===== config.mk =====
export PLATFORM = asap7
export DESIGN_NAME = phase_deg_calc
export DESIGN_NICKNAME = d
export VERILOG_FILES = /design/src/rtl/phase_pkg.sv /design/src/rtl/serial_divider.sv /design/src/rtl/phase_deg_calc.sv
export SDC_FILE = /design/constraint.sdc
export NUM_CORES = 1
export LEC_CHECK = 0
export BUFFER_PORTS_ARGS = -buffer_cell BUFx4_ASAP7_75t_R
export CAP_MARGIN = 20
export CORE_MARGIN = 2
export CORE_UTILIZATION = 45
export CORNER = BC
export DETAILED_ROUTE_END_ITERATION = 6
export MAX_ROUTING_LAYER = M5
export PLACE_DENSITY = 0.71
export RECOVER_POWER = 50
export SLEW_MARGIN = 20
export SYNTH_ARGS = -nofsm -noshare
export SYNTH_HDL_FRONTEND = slang
export SYNTH_SLANG_ARGS = --single-unit

===== constraint.sdc =====
# times in ps, capacitances in fF
create_clock -name sys_clk -period 760 [get_ports sys_clk]
set_input_delay 76 -clock sys_clk [delete_from_list [all_inputs] [get_ports sys_clk]]
set_output_delay 76 -clock sys_clk [all_outputs]
set_load 1 [all_outputs]

===== src/rtl/phase_pkg.sv =====
// Shared constants and FSM encoding for the phase-to-degrees converter.
// Latency: n/a (package only).
// Backpressure: n/a (package only).
package phase_pkg;

    // Full circle in result units (0.1 degree per LSB).
    localparam int SCALE     = 3600;
    // Result width; 2**Q_WIDTH must exceed SCALE.
    localparam int Q_WIDTH   = 12;
    // Width of the gate / window clock counters.
    localparam int CNT_WIDTH = 32;

    typedef enum logic [1:0] {
        ST_IDLE = 2'd0,
        ST_MUL  = 2'd1,
        ST_DIV  = 2'd2,
        ST_DONE = 2'd3
    } state_t;

endpackage


===== src/rtl/serial_divider.sv =====
// Restoring divider, one quotient bit per step, MSB first.
// Latency: 1 cycle to load, then one quotient bit per step cycle.
// Backpressure: none; the caller sequences load/step and holds denominator stable.
//
// Ports: load primes the partial remainder with numerator[NUM_W-1 -: DEN_W]
// and keeps the low Q_W numerator bits to shift in; step performs one
// shift/compare/subtract; quotient/remainder are the running results.
module serial_divider #(
    parameter int DEN_W = 32,
    parameter int Q_W   = 12,
    parameter int NUM_W = DEN_W + Q_W
) (
    input  logic             sys_clk,
    input  logic             rst_n,
    input  logic             load,
    input  logic             step,
    input  logic [NUM_W-1:0] numerator,
    input  logic [DEN_W-1:0] denominator,
    output logic [Q_W-1:0]   quotient,
    output logic [DEN_W-1:0] remainder
);

    // Numerator bits still waiting to be shifted into the remainder.
    logic [Q_W-1:0]   low_q;
    logic [DEN_W:0]   trial;
    logic [DEN_W-1:0] diff;
    logic             q_bit;

    // The trial value is one bit wider than the remainder so the compare
    // never loses the bit shifted out of the top.
    always_comb begin
        trial = {remainder, low_q[Q_W-1]};
        q_bit = (trial >= {1'b0, denominator});
        // When q_bit is set, trial < 2*denominator, so the difference fits
        // in DEN_W bits and modular subtraction on the low bits is exact.
        diff  = trial[DEN_W-1:0] - denominator;
    end

    always_ff @(posedge sys_clk or negedge rst_n) begin
        if (!rst_n) begin
            remainder <= '0;
            low_q     <= '0;
            quotient  <= '0;
        end else if (load) begin
            remainder <= numerator[NUM_W-1 -: DEN_W];
            low_q     <= numerator[Q_W-1:0];
            quotient  <= '0;
        end else if (step) begin
            remainder <= q_bit ? diff : trial[DEN_W-1:0];
            low_q     <= {low_q[Q_W-2:0], 1'b0};
            quotient  <= {quotient[Q_W-2:0], q_bit};
        end
    end

endmodule


===== src/rtl/phase_deg_calc.sv =====
// Converts a window/gate clock-count pair to phase: floor(diff_cnt*SCALE/gate_cnt).
// Latency: fixed Q_WIDTH+2 cycles from the start-sampling edge to phase_valid.
// Backpressure: none; start is only accepted while idle (busy=0), otherwise dropped.
//
// Ports: sys_clk/rst_n clock and async active-low reset; start + diff_cnt/gate_cnt
// request a conversion; busy marks a conversion in flight; phase_valid strobes
// for one cycle as phase_deg/phase_err take their new (held) values.
module phase_deg_calc #(
    parameter int SCALE   = phase_pkg::SCALE,
    parameter int Q_WIDTH = phase_pkg::Q_WIDTH
) (
    input  logic                           sys_clk,
    input  logic                           rst_n,
    input  logic                           start,
    input  logic [phase_pkg::CNT_WIDTH-1:0] diff_cnt,
    input  logic [phase_pkg::CNT_WIDTH-1:0] gate_cnt,
    output logic                           busy,
    output logic [Q_WIDTH-1:0]             phase_deg,
    output logic                           phase_valid,
    output logic                           phase_err
);

    localparam int CW     = phase_pkg::CNT_WIDTH;
    localparam int NUM_W  = CW + Q_WIDTH;
    localparam int STEP_W = $clog2(Q_WIDTH + 1);

    phase_pkg::state_t state_q, state_nxt;

    logic [CW-1:0]      diff_q, gate_q;
    logic [NUM_W-1:0]   num_q;
    logic               err_q;      // operands invalid
    logic               zero_q;     // result forced to 0 (invalid, or exactly 360.0 deg)
    logic [STEP_W-1:0]  step_cnt_q; // 0: load cycle, 1..Q_WIDTH: divide steps
    logic [Q_WIDTH-1:0] res_deg_q;
    logic               res_err_q;

    logic               div_load, div_step, div_last;
    logic [Q_WIDTH-1:0] div_quot;
    // The floor result only needs the quotient.
    logic [CW-1:0]      div_rem_unused;

    always_comb begin
        div_load = (state_q == phase_pkg::ST_DIV) && (step_cnt_q == '0);
        div_step = (state_q == phase_pkg::ST_DIV) && (step_cnt_q != '0);
        div_last = (step_cnt_q == STEP_W'(Q_WIDTH));
    end

    serial_divider #(
        .DEN_W (CW),
        .Q_W   (Q_WIDTH),
        .NUM_W (NUM_W)
    ) u_div (
        .sys_clk     (sys_clk),
        .rst_n       (rst_n),
        .load        (div_load),
        .step        (div_step),
        .numerator   (num_q),
        .denominator (gate_q),
        .quotient    (div_quot),
        .remainder   (div_rem_unused)
    );

    // State register.
    always_ff @(posedge sys_clk or negedge rst_n) begin
        if (!rst_n) begin
            state_q <= phase_pkg::ST_IDLE;
        end else begin
            state_q <= state_nxt;
        end
    end

    // Next-state logic. DIV spends one cycle loading and Q_WIDTH cycles
    // stepping, which together with MUL gives the fixed Q_WIDTH+2 latency.
    always_comb begin
        state_nxt = state_q;
        case (state_q)
            phase_pkg::ST_IDLE: if (start) state_nxt = phase_pkg::ST_MUL;
            phase_pkg::ST_MUL:  state_nxt = phase_pkg::ST_DIV;
            phase_pkg::ST_DIV:  if (div_last) state_nxt = phase_pkg::ST_DONE;
            phase_pkg::ST_DONE: state_nxt = phase_pkg::ST_IDLE;
            default:            state_nxt = phase_pkg::ST_IDLE;
        endcase
    end

    // Datapath registers. Operands are only captured in IDLE, so changes on
    // the inputs during a conversion cannot disturb it.
    always_ff @(posedge sys_clk or negedge rst_n) begin
        if (!rst_n) begin
            diff_q     <= '0;
            gate_q     <= '0;
            num_q      <= '0;
            err_q      <= 1'b0;
            zero_q     <= 1'b0;
            step_cnt_q <= '0;
            res_deg_q  <= '0;
            res_err_q  <= 1'b0;
        end else begin
            case (state_q)
                phase_pkg::ST_IDLE: begin
                    if (start) begin
                        diff_q <= diff_cnt;
                        gate_q <= gate_cnt;
                    end
                end
                phase_pkg::ST_MUL: begin
                    num_q      <= {{Q_WIDTH{1'b0}}, diff_q} * NUM_W'(SCALE);
                    err_q      <= (gate_q == '0) || (diff_q > gate_q);
                    // diff == gate is a full turn, which wraps to 0 without error.
                    zero_q     <= (gate_q == '0) || (diff_q >= gate_q);
                    step_cnt_q <= '0;
                end
                phase_pkg::ST_DIV: begin
                    if (!div_last) begin
                        step_cnt_q <= step_cnt_q + STEP_W'(1);
                    end
                end
                phase_pkg::ST_DONE: begin
                    res_deg_q <= zero_q ? '0 : div_quot;
                    res_err_q <= err_q;
                end
                default: ;
            endcase
        end
    end

    // Outputs. During DONE the final quotient is presented directly so the
    // result is visible on the same cycle as the strobe; the held copy takes
    // over from the following cycle.
    always_comb begin
        busy        = (state_q != phase_pkg::ST_IDLE);
        phase_valid = (state_q == phase_pkg::ST_DONE);
        if (state_q == phase_pkg::ST_DONE) begin
            phase_deg = zero_q ? '0 : div_quot;
            phase_err = err_q;
        end else begin
            phase_deg = res_deg_q;
            phase_err = res_err_q;
        end
    end

endmodule


[After elaboration in Yosys (flattened, before gate mapping)]
Cells that the tools add are included.
Cells by class
  equality and inequality tests: 7
  reduce and logical (&&, ||, !) cells: 14
  add/subtract/negate cells: 2
  magnitude comparators: 3
  mux-type cells: 15
  multipliers: 1
Operator list (number)
  2-to-1 mux 32 bit: 3
  2-to-1 mux 12 bit: 6
  multiplier 32 x 8 -> 40 bit, second input constant: 1
  >= comparator 33 x 32 -> 1 bit: 1
  >= comparator 32 bit: 1
  > comparator 32 bit: 1
  logical NOT 32 bit: 1
  subtractor 32 bit: 1
  case mux 2 bit (4 select lines): 1
  case mux 4 bit (2 select lines): 1
  inequality test 2 bit, second input constant: 3
  AND reduction 2 bit: 3
  nonzero test 2 bit: 3
  adder 4 x 1 -> 4 bit, second input constant: 1
  == test 2 bit, second input constant: 2
  == test 4 bit, second input constant: 1
  logical NOT 4 bit: 1
  2-to-1 mux 2 bit: 2
  2-to-1 mux 4 bit: 1
  nonzero test 4 bit: 1
  == test 2 x 1 -> 1 bit, second input constant: 1
  logical AND 1 bit: 2
  logical NOT 2 bit: 1
  logical OR 1 bit: 2
  2-to-1 mux 1 bit: 1
Word-level totals
  flip-flop bits (word level): 181
  output and inout bits: 15
  input port bits: 67

[Longest topological paths before layout]
Gate-level depths: netlist (run 1).
  word-level depth: 4
  gate-level depth with buffers: 18
  mapped depth without buffers: 18

[Modules after synthesis]
A second synthesis (run 1) with hierarchy kept.
Second synthesis, totals
  cells, all modules: 1863
  area, all modules: 245.994 µm²
By module, submodules not included
  phase_deg_calc: area an instance 158.222 µm², cells each 1171, instances 1, seq. area each 47.385 µm²
  serial_divider: area an instance 87.772 µm², cells each 692, instances 1, seq. area each 21.228 µm²

[Least setup slack after synthesis (run 1)]
Ideal clock, no wire load.
  path kind: register to register
  start point: reg diff_q[4]
  end point: reg num_q[41]
  slack: 253.1 ps
  cell stages (with the launch flop): 18
  path buffers: 0
  data required time: 745.3 ps
  arrival: 492.2 ps
  setup time: 14.7 ps
  cell sequence: DFFASRHQNx1 -> FAx1 -> INVx1 -> XNOR2x2 -> FAx1 -> XNOR2x2 -> FAx1 -> INVx1 -> FAx1 -> INVx1 -> AO21x1 -> AO22x1 -> AO22x1 -> AO21x1 -> AO21x1 -> AO32x1 -> XOR2x2 -> OA21x2
Between the ends
  cells in the longest elaborated chain, start to end: 1
Ends and longest elaborated chain
  start, declared: RTL line phase_deg_calc.sv:29  | logic [CW-1:0] diff_q, gate_q;
  start signal, assigned: RTL line phase_deg_calc.sv:101  | diff_q <= diff_cnt;
  multiplier 32 x 8 -> 40 bit: RTL line phase_deg_calc.sv:106  | num_q <= {{Q_WIDTH{1'b0}}, diff_q} * NUM_W'(SCALE);
  end signal, assigned: RTL line phase_deg_calc.sv:106
  end, declared: RTL line phase_deg_calc.sv:30  | logic [NUM_W-1:0] num_q;
No other way between the ends.
A chain may end at the register's enable or synchronous reset.

[Final worst setup path (run 1)]
  start point: reg diff_q[3]
  end point: reg num_q[41]
The elaborated chain is that of the path after synthesis.

==> key figures, run 1 <==
Clock tree
  • Clk root buf: BUFx8
  • Clk pin slew, worst setup/hold paths: 12 ps
  • Clock latency on the worst-skew pair: 65 ps
  • Hold_buf cts: 0
  • Clock Tree Buf Depth: 2
  • CTS buffer count: 17
  • Post-CTS resize count: 0
  • CTS H-tree lvls: 4
  • Clk sinks: 177
  • Post-CTS Setup Bufs: 0
  • CTS tree: done

STA
  • Period utilisation layout: 74.55%
  • Hold Vio Cnt, Final: 0
  • Worst Tran Pin Value: 524.8 ps
  • Rel. slew slack: -64.00%
  • Fin crit period: 566.6 ps
  • Fin Hold WS: 28.59 ps
  • Max-slew violation count: 186
  • Final Setup Violations: 0
  • Clock skew: 7.386 ps
  • RSZ-0062 raised after global routing: no
  • Post-Route Setup TNS: 0 ps
  • Max Clock Freq: 1.765 GHz

Global route
  • First-pass GRT wire length: 7.468 mm
  • Total track usage: 10.78%
  • M2 GRT Util: 18.98%
  • Vias in the first global route: 14.06k
  • GR Layer Usage M3: 17.15%
  • Largest net degree at the start of global routing: 109
  • Grt ovf: 0
  • GRT busiest layer: M2
  • Grt M4 use: 2.000%

Critical path
  • CP arrival: 615 ps
  • Crit-path max FO: 13
  • Startpoint types: register
  • Required time worst endpoint: 809 ps
  • Crit. End Element: register
  • CP Class: register to register

Floorplanning
  • Site row count: 82
  • Die H: 26.37 µm
  • Starting Density: 45.60%
  • I/O pin count: 82
  • Core area: 493.8 µm²
  • Die area: 695.2 µm²
  • Chip width: 26.37 µm

Detailed routing
  • Detailed Route WL: 4.729 mm
  • Drc violations: 0
  • DR vias/cell: 7.769
  • Pre-antenna DRT Iters: 4
  • Via count: 15.44k
  • 1st-iter DRT viols: 330
  • M4 WL: 346 µm
  • Final ANT Viol Nets: 0
  • Wl on M2: 1.856 mm
  • DR WL/cell: 2.379 µm
  • M3 wire len: 2.416 mm

Outcome
  • Outcome: finished with violations
  • Failing checks: max-capacitance violations, max-slew violations

Layout
  • Fraction of layout instances using a drive strength above 1: 32.62%
  • Antenna cells: 0
  • Fin nets: 1934
  • Area delta synth->final: 9.254%

Hold path
  • Hold Path Class: input port to register

Synthesis
  • Yosys reg bits: 177
  • Cells after Synth: 1626
  • Yosys warns: 1
  • Distinct cells, synth: 45
  • Sequential area share after synthesis: 29.80%
  • Main synth FF type: DFFASRHQNx1
  • Synth Cell Area: 225.1 µm²
  • Syn avg cell area: 0.1385 µm²
  • Async SR Flop Fraction: 100.0%

Place
  • IO Port Bufs: 81
  • RD Place Congestion: 0.6531
  • Post-DP HPWL: 3.557 mm

Job
  • Max_cap viols: 2
-- metrics by stage --
stage	cells	util, %	area (µm²)	setup slack [ps]
floorplan	1802	-	232.8	253.1
detailed placement	1956	48.40	239.0	193.9
finish	1988	49.82	246.0	193.4
global placement	1956	48.40	239.0	201.8
global route	1988	49.82	246.0	170.2
CTS	1988	49.86	246.2	188.7
-- cell type report --
type                       count  area (µm²)
inverter                     125       5.482
clock inverter                 9      0.8165
tap                          164       4.782
fill                        2574       247.8
clock buffer                  23       6.386
multi-input combinational   1228       145.1
timing repair buffer          85       8.573
sequential                   177       67.10
tie                          177       7.742
-- worst max-delay path: stages, from the launching register on --
cell and delay (ps):
DFFASRHQNx1 83, FAx1 61, INVx1 16, XNOR2x2 29, FAx1 63, XNOR2x2 29, FAx1 17, INVx1 21
FAx1 30, INVx1 9, AO21x1 21, AO22x1 24, AO22x1 31, AO21x1 25, AO21x1 23, AO32x1 26
XOR2x2 24, OA21x2 14
-- metal layers --
| layer | vias up | part of all wire, % |
|---|---|---|
| M6 | 0 | 0 |
| M3 | 720 | 51 |
| M2 | 8997 | 39 |
| M1 | 5643 | - |
| M7 | - | 0 |
| M4 | 84 | 7.3 |
| M5 | 0 | 2.3 |
-- path summary, 6_finish.rpt --
kind                              start  slack, ps  depth (start not counted)            to
min reg2reg                res_deg_q[1]         37                          1  res_deg_q[1]
min in group asynchronous         rst_n         54                          1    diff_q[26]
min                        gate_cnt[21]         29                          2    gate_q[21]
max                           diff_q[3]        193                         17     num_q[41]
max in group asynchronous         rst_n        466                          2     diff_q[4]
max reg2reg                   diff_q[3]        193                         17     num_q[41]
-- synth_stat cells (all sizes together), types with 7 or more instances --
master / instances / area share [%]
OA31: 11 / 1.1
AND3: 53 / 2.1
NAND2: 80 / 3.1
AND4: 19 / 0.86
AO21: 174 / 6.8
XOR2: 83 / 5.9
AO31: 10 / 1.0
OA211: 35 / 1.8
DFFASRHQN: 177 / 30
AO32: 13 / 0.67
BUF: 95 / 3.3
NOR2: 97 / 3.8
OA21: 66 / 3.0
INV: 125 / 2.4
OAI22: 35 / 2.3
OR3: 59 / 2.3
AND2: 102 / 4.0
OR2: 15 / 0.58
FA: 56 / 5.1
AOI21: 25 / 1.3
AOI22: 7 / 0.45
AO22: 12 / 0.70
MAJ: 44 / 2.6
AO221: 9 / 0.58
XNOR2: 116 / 8.4
OR4: 18 / 0.82
OAI21: 48 / 2.5
AND5: 9 / 0.47
-- sequential cells by signal, indices dropped and copies added (netlist names) --
name / count
num_q: 40
u_div.remainder: 32
res_deg_q: 12
diff_q: 32
u_div.quotient: 12
res_err_q: 1
gate_q: 32
state_q: 2
step_cnt_q: 4
u_div.low_q: 8
err_q: 1
zero_q: 1
-- cells by family (layout without fill, tap and decap cells) --
group           count (synthesis)  in the layout  synth area share (%)
compound gates                465            465                 23.75
xor+xnor                      199            199                 14.30
fa+ha+maj                     100            100                 7.641
buf+inv                       220            242                 5.731
flops                         177            177                 29.80
other cells                     1            177               0.01943
simple gates                  464            464                 18.76
-- layout by cell type, fill, tap and decap left out, drive strengths merged, types with 10 or more instances in the layout --
cell type and instances:
TIEHI 177, NAND2 80, OR4 18, AO22 12, OR2 15, NOR2 97
OR3 59, AO31 10, OAI21 48, AND2 102, XOR2 83, OA21 66
AO32 13, AND4 19, AOI21 25, AO21 174, BUF 108, FA 56
MAJ 44, AND3 53, DFFASRHQN 177, INV 134, OA211 35, XNOR2 116
OA31 11, OAI22 35
Power of run 1 is left out: the tool's default activity adds up to more than one toggle a clock period on the data nets, which glitch-free logic cannot reach.
==> run 2, diff against run 1 <==
ABC_AREA = 1   (was default)
PLACE_DENSITY = 0.73   (was 0.71)
clock period = 490 ps   (was 760 ps; I/O delays follow)
==> run 2 against run 1 <==
Effect of this change: the flow now finishes without violations; wire length grew 19%; setup slack got worse by 160 ps; synthesized cell count up 16%; flip-flop and latch count unchanged; worst hold slack lost 24 ps; highest routed layer unchanged.
==> key figures, run 2 <==
Synthesis
  • Async SR Flop Fraction: 100.0%
  • Main synth FF type: DFFASRHQNx1
  • Cells after Synth: 1886
  • Yosys warns: 1
  • Yosys reg bits: 177
  • Syn avg cell area: 0.1251 µm²
  • Synth top area share: 28.43%
  • Post-synth top cells: INVx1, AO21x1, NAND2x1
  • Sequential area share after synthesis: 28.43%
  • Distinct cells, synth: 40
  • Synth top area cells: DFFASRHQNx1, AO21x1, NAND2x1, NOR2x1, XOR2x2
  • Largest area contributor in the netlist: DFFASRHQNx1
  • Synth Cell Area: 236.0 µm²
  • Most frequent cell after synthesis: INVx1

Outcome
  • Outcome: finished clean

STA
  • Max-slew violation count: 0
  • RSZ-0062 raised after global routing: no
  • Rel. slew slack: 0.3426%
  • Fin crit period: 461.5 ps
  • Clock skew: 7.850 ps
  • Hold Vio Cnt, Final: 0
  • Worst Tran Pin Value: 318.9 ps
  • Fin Hold WS: 4.816 ps
  • Max Clock Freq: 2.167 GHz
  • Final Setup Violations: 0
  • Post-Route Setup TNS: 0 ps
  • Period utilisation layout: 94.18%

Clock tree
  • Clock latency on the worst-skew pair: 65 ps
  • Clk root buf: BUFx8
  • Clock Tree Buf Depth: 2
  • CTS buffer count: 17
  • Clk pin slew, worst setup/hold paths: 12 ps
  • CTS tree: done
  • CTS H-tree lvls: 4
  • Clk sinks: 177
  • Post-CTS resize count: 0

Floorplanning
  • Chip width: 26.90 µm
  • Die area: 723.7 µm²
  • Die H: 26.90 µm
  • Core area: 518.1 µm²
  • Starting Density: 45.56%
  • Site row count: 84
  • I/O pin count: 82

Layout
  • Most frequent cells in the layout: INVx1, AO21x1, NAND2x1
  • Fraction of layout instances using a drive strength above 1: 22.57%
  • Final Non-Filler Cells: 2321
  • Most common cell after layout, fill and taps aside: INVx1
  • Max FFs per register: 40
  • Antenna cells: 0
  • Fin nets: 2263
  • Area delta synth->final: 11.82%
  • Final Cell Area: 263.9 µm²
  • Top reg by flops: num_q

Place
  • Placed cells: 2287
  • RD Place Congestion: 0.6689
  • IO Port Bufs: 81
  • Post-DP Area: 255.7 µm²
  • Post-DP HPWL: 4.482 mm

Hold path
  • Hold Path Class: input port to register

Critical path
  • CP max-delay cell: DFFASRHQNx1
  • CP arrival: 506 ps
  • Crit. End Element: register
  • Crit-path max FO: 5
  • Startpoint types: register
  • CP Cell Sequence: NOR2x1 -> INVx1 -> AO22x1 -> XOR2x2 -> AND3x1 -> NOR2x1 -> AND2x2 -> FAx1 -> INVx1 -> FAx1 -> INVx1 -> FAx1 -> INVx1 -> AO21x1 -> NAND3x1 -> NAND2x1 -> AOI21x1 -> OAI21x1 -> XNOR2x2 -> OAI21x1
  • CP Class: register to register
  • Required time worst endpoint: 534 ps
  • Crit path top cell by count: INVx1
  • Slowest stage delay, CP: 61 ps

Detailed routing
  • M4 WL: 633 µm
  • DR WL/cell: 2.415 µm
  • Detailed Route WL: 5.605 mm
  • Drc violations: 0
  • Wl on M2: 2.083 mm
  • Pre-antenna DRT Iters: 4
  • 1st-iter DRT viols: 331
  • Via count: 17.45k
  • DR vias/cell: 7.517
  • Final ANT Viol Nets: 0
  • Highest Signal Layer: M5
  • M3 wire len: 2.754 mm

Global route
  • Vias in the first global route: 15.90k
  • Largest net degree at the start of global routing: 78
  • First-pass GRT wire length: 8.595 mm
  • Grt ovf: 0
  • Total track usage: 12.10%

Job
  • Max_cap viols: 0
==> run 2: cell types whose count changed in the layout (fill, tap and decap cells not counted), moves of 27 or more <==
cell,delta
AND3x1,+46
AO21x1,+27
AOI21x1,+72
INVx1,+147
MAJx2,-36
NAND2x1,+112
NOR2x1,+84
OA211x2,-28
OAI21x1,+74
OAI22x1,-32
OR3x1,-57
XNOR2x2,-36
==> run 2: cell type report <==
class | instances | area (µm²)
clock buffers | 21 | 6.022
clock inverters | 11 | 2.245
fillers | 2623 | 254.1
inverters | 276 | 12.15
multi-input cells | 1376 | 152.5
flip-flops and latches | 177 | 67.10
well taps | 168 | 4.899
tie cells | 177 | 7.742
repair buffers | 115 | 11.28
==> run 2: timing repair <==
action                     in CTS  in global routing
setup endpoints to repair       0                  1
setup buffers                   0                  2
hold buffers                    0                  0
==> run 2: final timing paths <==
path,startpoint,to,slack [ps],cells past startpoint
worst min-delay path,diff_cnt[24],diff_q[24],5,2
max in group asynchronous,rst_n,gate_q[2],223,2
worst max register to register,diff_q[2],num_q[41],29,20
worst min register to register,u_div.low_q[6],u_div.low_q[7],36,1
worst max-delay path,diff_q[2],num_q[41],29,20
min in group asynchronous,rst_n,diff_q[25],24,1
==> run 2: layer usage <==
metal / vias to the layer above / GRT usage (%)
M3: 1099 / 18.59
M2: 9879 / 22.23
M4: 102 / 2.548
M5: 0 / 1.816
M7: - / -
M6: 0 / -
M1: 6366 / -
==> run 2: worst max-delay path: cells and delay by family, from the launching register on <==
kind | cells | cell delay [ps]
flip-flops | 1 | 61
XOR/XNOR | 2 | 47
AO/OA/AOI/OAI | 5 | 85
buffers and inverters | 4 | 58
adder cells (fa/ha/maj) | 3 | 71
AND/OR/NAND/NOR | 6 | 115
==> run 2: through the flow <==
stage	setup WS (ps)	util, %
finish	28.54	50.94
global placement	24.40	49.33
CTS	14.40	50.96
global route	11.99	50.94
floorplan	36.20	-
detailed placement	20.12	49.36
==> run 2: kinds of logic after synthesis <==
logic type	synth area share, %
AOI/OAI and AO/OA	24.89
adders and majority gates	5.288
other	0.01853
xor gates and xnor gates	10.61
buffers and inverters	6.950
DFF	28.43
and+or+nand+nor	23.82
Power of run 2 is left out for the same reason.
==> run 3, diff against run 2 <==
HOLD_SLACK_MARGIN = 5.0   (was default)
==> run 3 against run 2 <==
Effect of this change: die area unchanged; cell area is 0.30% higher; first-iteration DRC count decreased by 1.2%.
==> key figures, run 3 (synthesis results as in run 2) <==
Critical path
  • CP max-delay cell: DFFASRHQNx1
  • Critical path buffer and inverter count: 4
  • Worst setup path start: diff_q[2]
  • CP arrival: 505 ps
  • R2R Path Start: diff_q[2]
  • Crit path top cell by count: INVx1
  • Crit. End Element: register
  • Required time worst endpoint: 535 ps
  • Crit path max-delay family: simple AND/OR/NAND/NOR gates
  • R2R cell count: 20
  • Startpoint types: register
  • R2r setup slk: 30 ps
  • R2r endpoint: num_q[41]
  • CP Cell Sequence: NOR2x1 -> INVx1 -> AO22x1 -> XOR2x2 -> AND3x1 -> NOR2x1 -> AND2x2 -> FAx1 -> INVx1 -> FAx1 -> INVx1 -> FAx1 -> INVx1 -> AO21x1 -> NAND3x1 -> NAND2x1 -> AOI21x1 -> OAI21x1 -> XNOR2x2 -> OAI21x1
  • CP Class: register to register
  • Slowest stage delay, CP: 60 ps
  • Crit-path max FO: 5

Layout
  • Max FFs per register: 40
  • Fin nets: 2274
  • Most common cell after layout, fill and taps aside: INVx1
  • Final core utilization: 51.10%
  • Most frequent cells in the layout: INVx1, AO21x1, NAND2x1
  • Fill cell count: 2619
  • Fraction of layout instances using a drive strength above 1: 22.97%
  • Top reg by flops: num_q
  • Area delta synth->final: 12.16%
  • Antenna cells: 0

Detailed routing
  • Pre-antenna DRT Iters: 4
  • Wl on M2: 2.062 mm
  • Detailed Route WL: 5.617 mm
  • DR vias/cell: 7.468
  • DR WL/cell: 2.409 µm
  • M4 WL: 660 µm
  • 1st-iter DRT viols: 327
  • M3 wire len: 2.758 mm
  • Via count: 17.42k
  • Drc violations: 0
  • Final ANT Viol Nets: 0

Clock tree
  • CTS tree: done
  • Post-CTS resize count: 0
  • Clock latency on the worst-skew pair: 65 ps
  • Clk sinks: 177
  • CTS H-tree lvls: 4
  • Clk pin slew, worst setup/hold paths: 12 ps
  • CTS buffer count: 17
  • Clock Tree Buf Depth: 2
  • Clk root buf: BUFx8

Place
  • RD Place Congestion: 0.6689
  • Post-DP HPWL: 4.482 mm
  • IO Port Bufs: 81
  • Pre-CTS setup slack: 20.12 ps

Job
  • Max_cap viols: 0

STA
  • Period utilisation layout: 93.91%
  • Rel. slew slack: 4.037%
  • Fin Hold WS: 8.995 ps
  • Final Setup Violations: 0
  • Final worst slack: 29.86 ps
  • Worst Tran Pin Value: 307.1 ps
  • Post-Route Setup TNS: 0 ps
  • Hold Vio Cnt, Final: 0
  • Clock skew: 8.579 ps
  • Fin crit period: 460.1 ps
  • RSZ-0062 raised after global routing: no
  • Max-slew violation count: 0
  • Max Clock Freq: 2.173 GHz

Hold path
  • Worst hold endpoint: gate_q[16]
  • Hold path cells: 2
  • Hold Path Class: input port to register
  • Beginning of the worst hold path: gate_cnt[16]

Global route
  • Grt ovf: 0
  • Total track usage: 12.10%
  • Largest net degree at the start of global routing: 78
  • Vias in the first global route: 15.95k
  • First-pass GRT wire length: 8.600 mm

Floorplanning
  • Chip width: 26.90 µm
  • Site row count: 84
  • I/O pin count: 82
  • Die area: 723.7 µm²
  • Core area: 518.1 µm²
  • Starting Density: 45.56%
  • Die H: 26.90 µm

Outcome
  • Outcome: finished clean
-- run 3: cell types whose count changed in the layout (fill, tap and decap cells not counted), sizes merged --
cell  before  now
BUF      136  147
-- run 3: metal layers --
metal	vias up	global-route usage, %	share of wire, %
M7	-	-	0
M5	0	1.860	2.4
M2	9788	22.29	37
M3	1143	18.58	49
M1	6387	-	-
M6	0	-	0
M4	97	2.463	12
-- run 3: worst max path at each step --
stage,to,cells past startpoint
2_1_floorplan,num_q[33],20
3_3_place_gp,num_q[41],15
3_5_place_dp,num_q[41],15
4_1_cts,num_q[41],15
5_1_grt,num_q[41],20
6_report,num_q[41],20
-- run 3: through the flow --
step	std cells	instance area, µm²
final	2332	264.7
after global routing	2332	264.7
after CTS	2329	264.7
after detailed placement	2287	255.7
after global placement	2286	255.6
after floorplan	2062	243.7
-- run 3: final cells by class --
cell class	count	area (µm²)	share of cell area, %
Inverter	276	12.15	4.588
Clock inverter	11	2.245	0.8482
Sequential cell	177	67.10	25.35
Clock buffer	21	6.022	2.275
Tap cell	168	4.899	1.851
Timing Repair Buffer	126	12.09	4.566
Multi-Input combinational cell	1376	152.5	57.60
Tie cell	177	7.742	2.925
-- run 3: what timing repair did --
action | 4_1_cts | 5_1_grt
hold buffers | 10 | 1
setup endpoints to repair | 0 | 1
endpoints found under the hold margin | 10 | 3
setup buffers | 0 | 2
Power of run 3 is left out for the same reason.
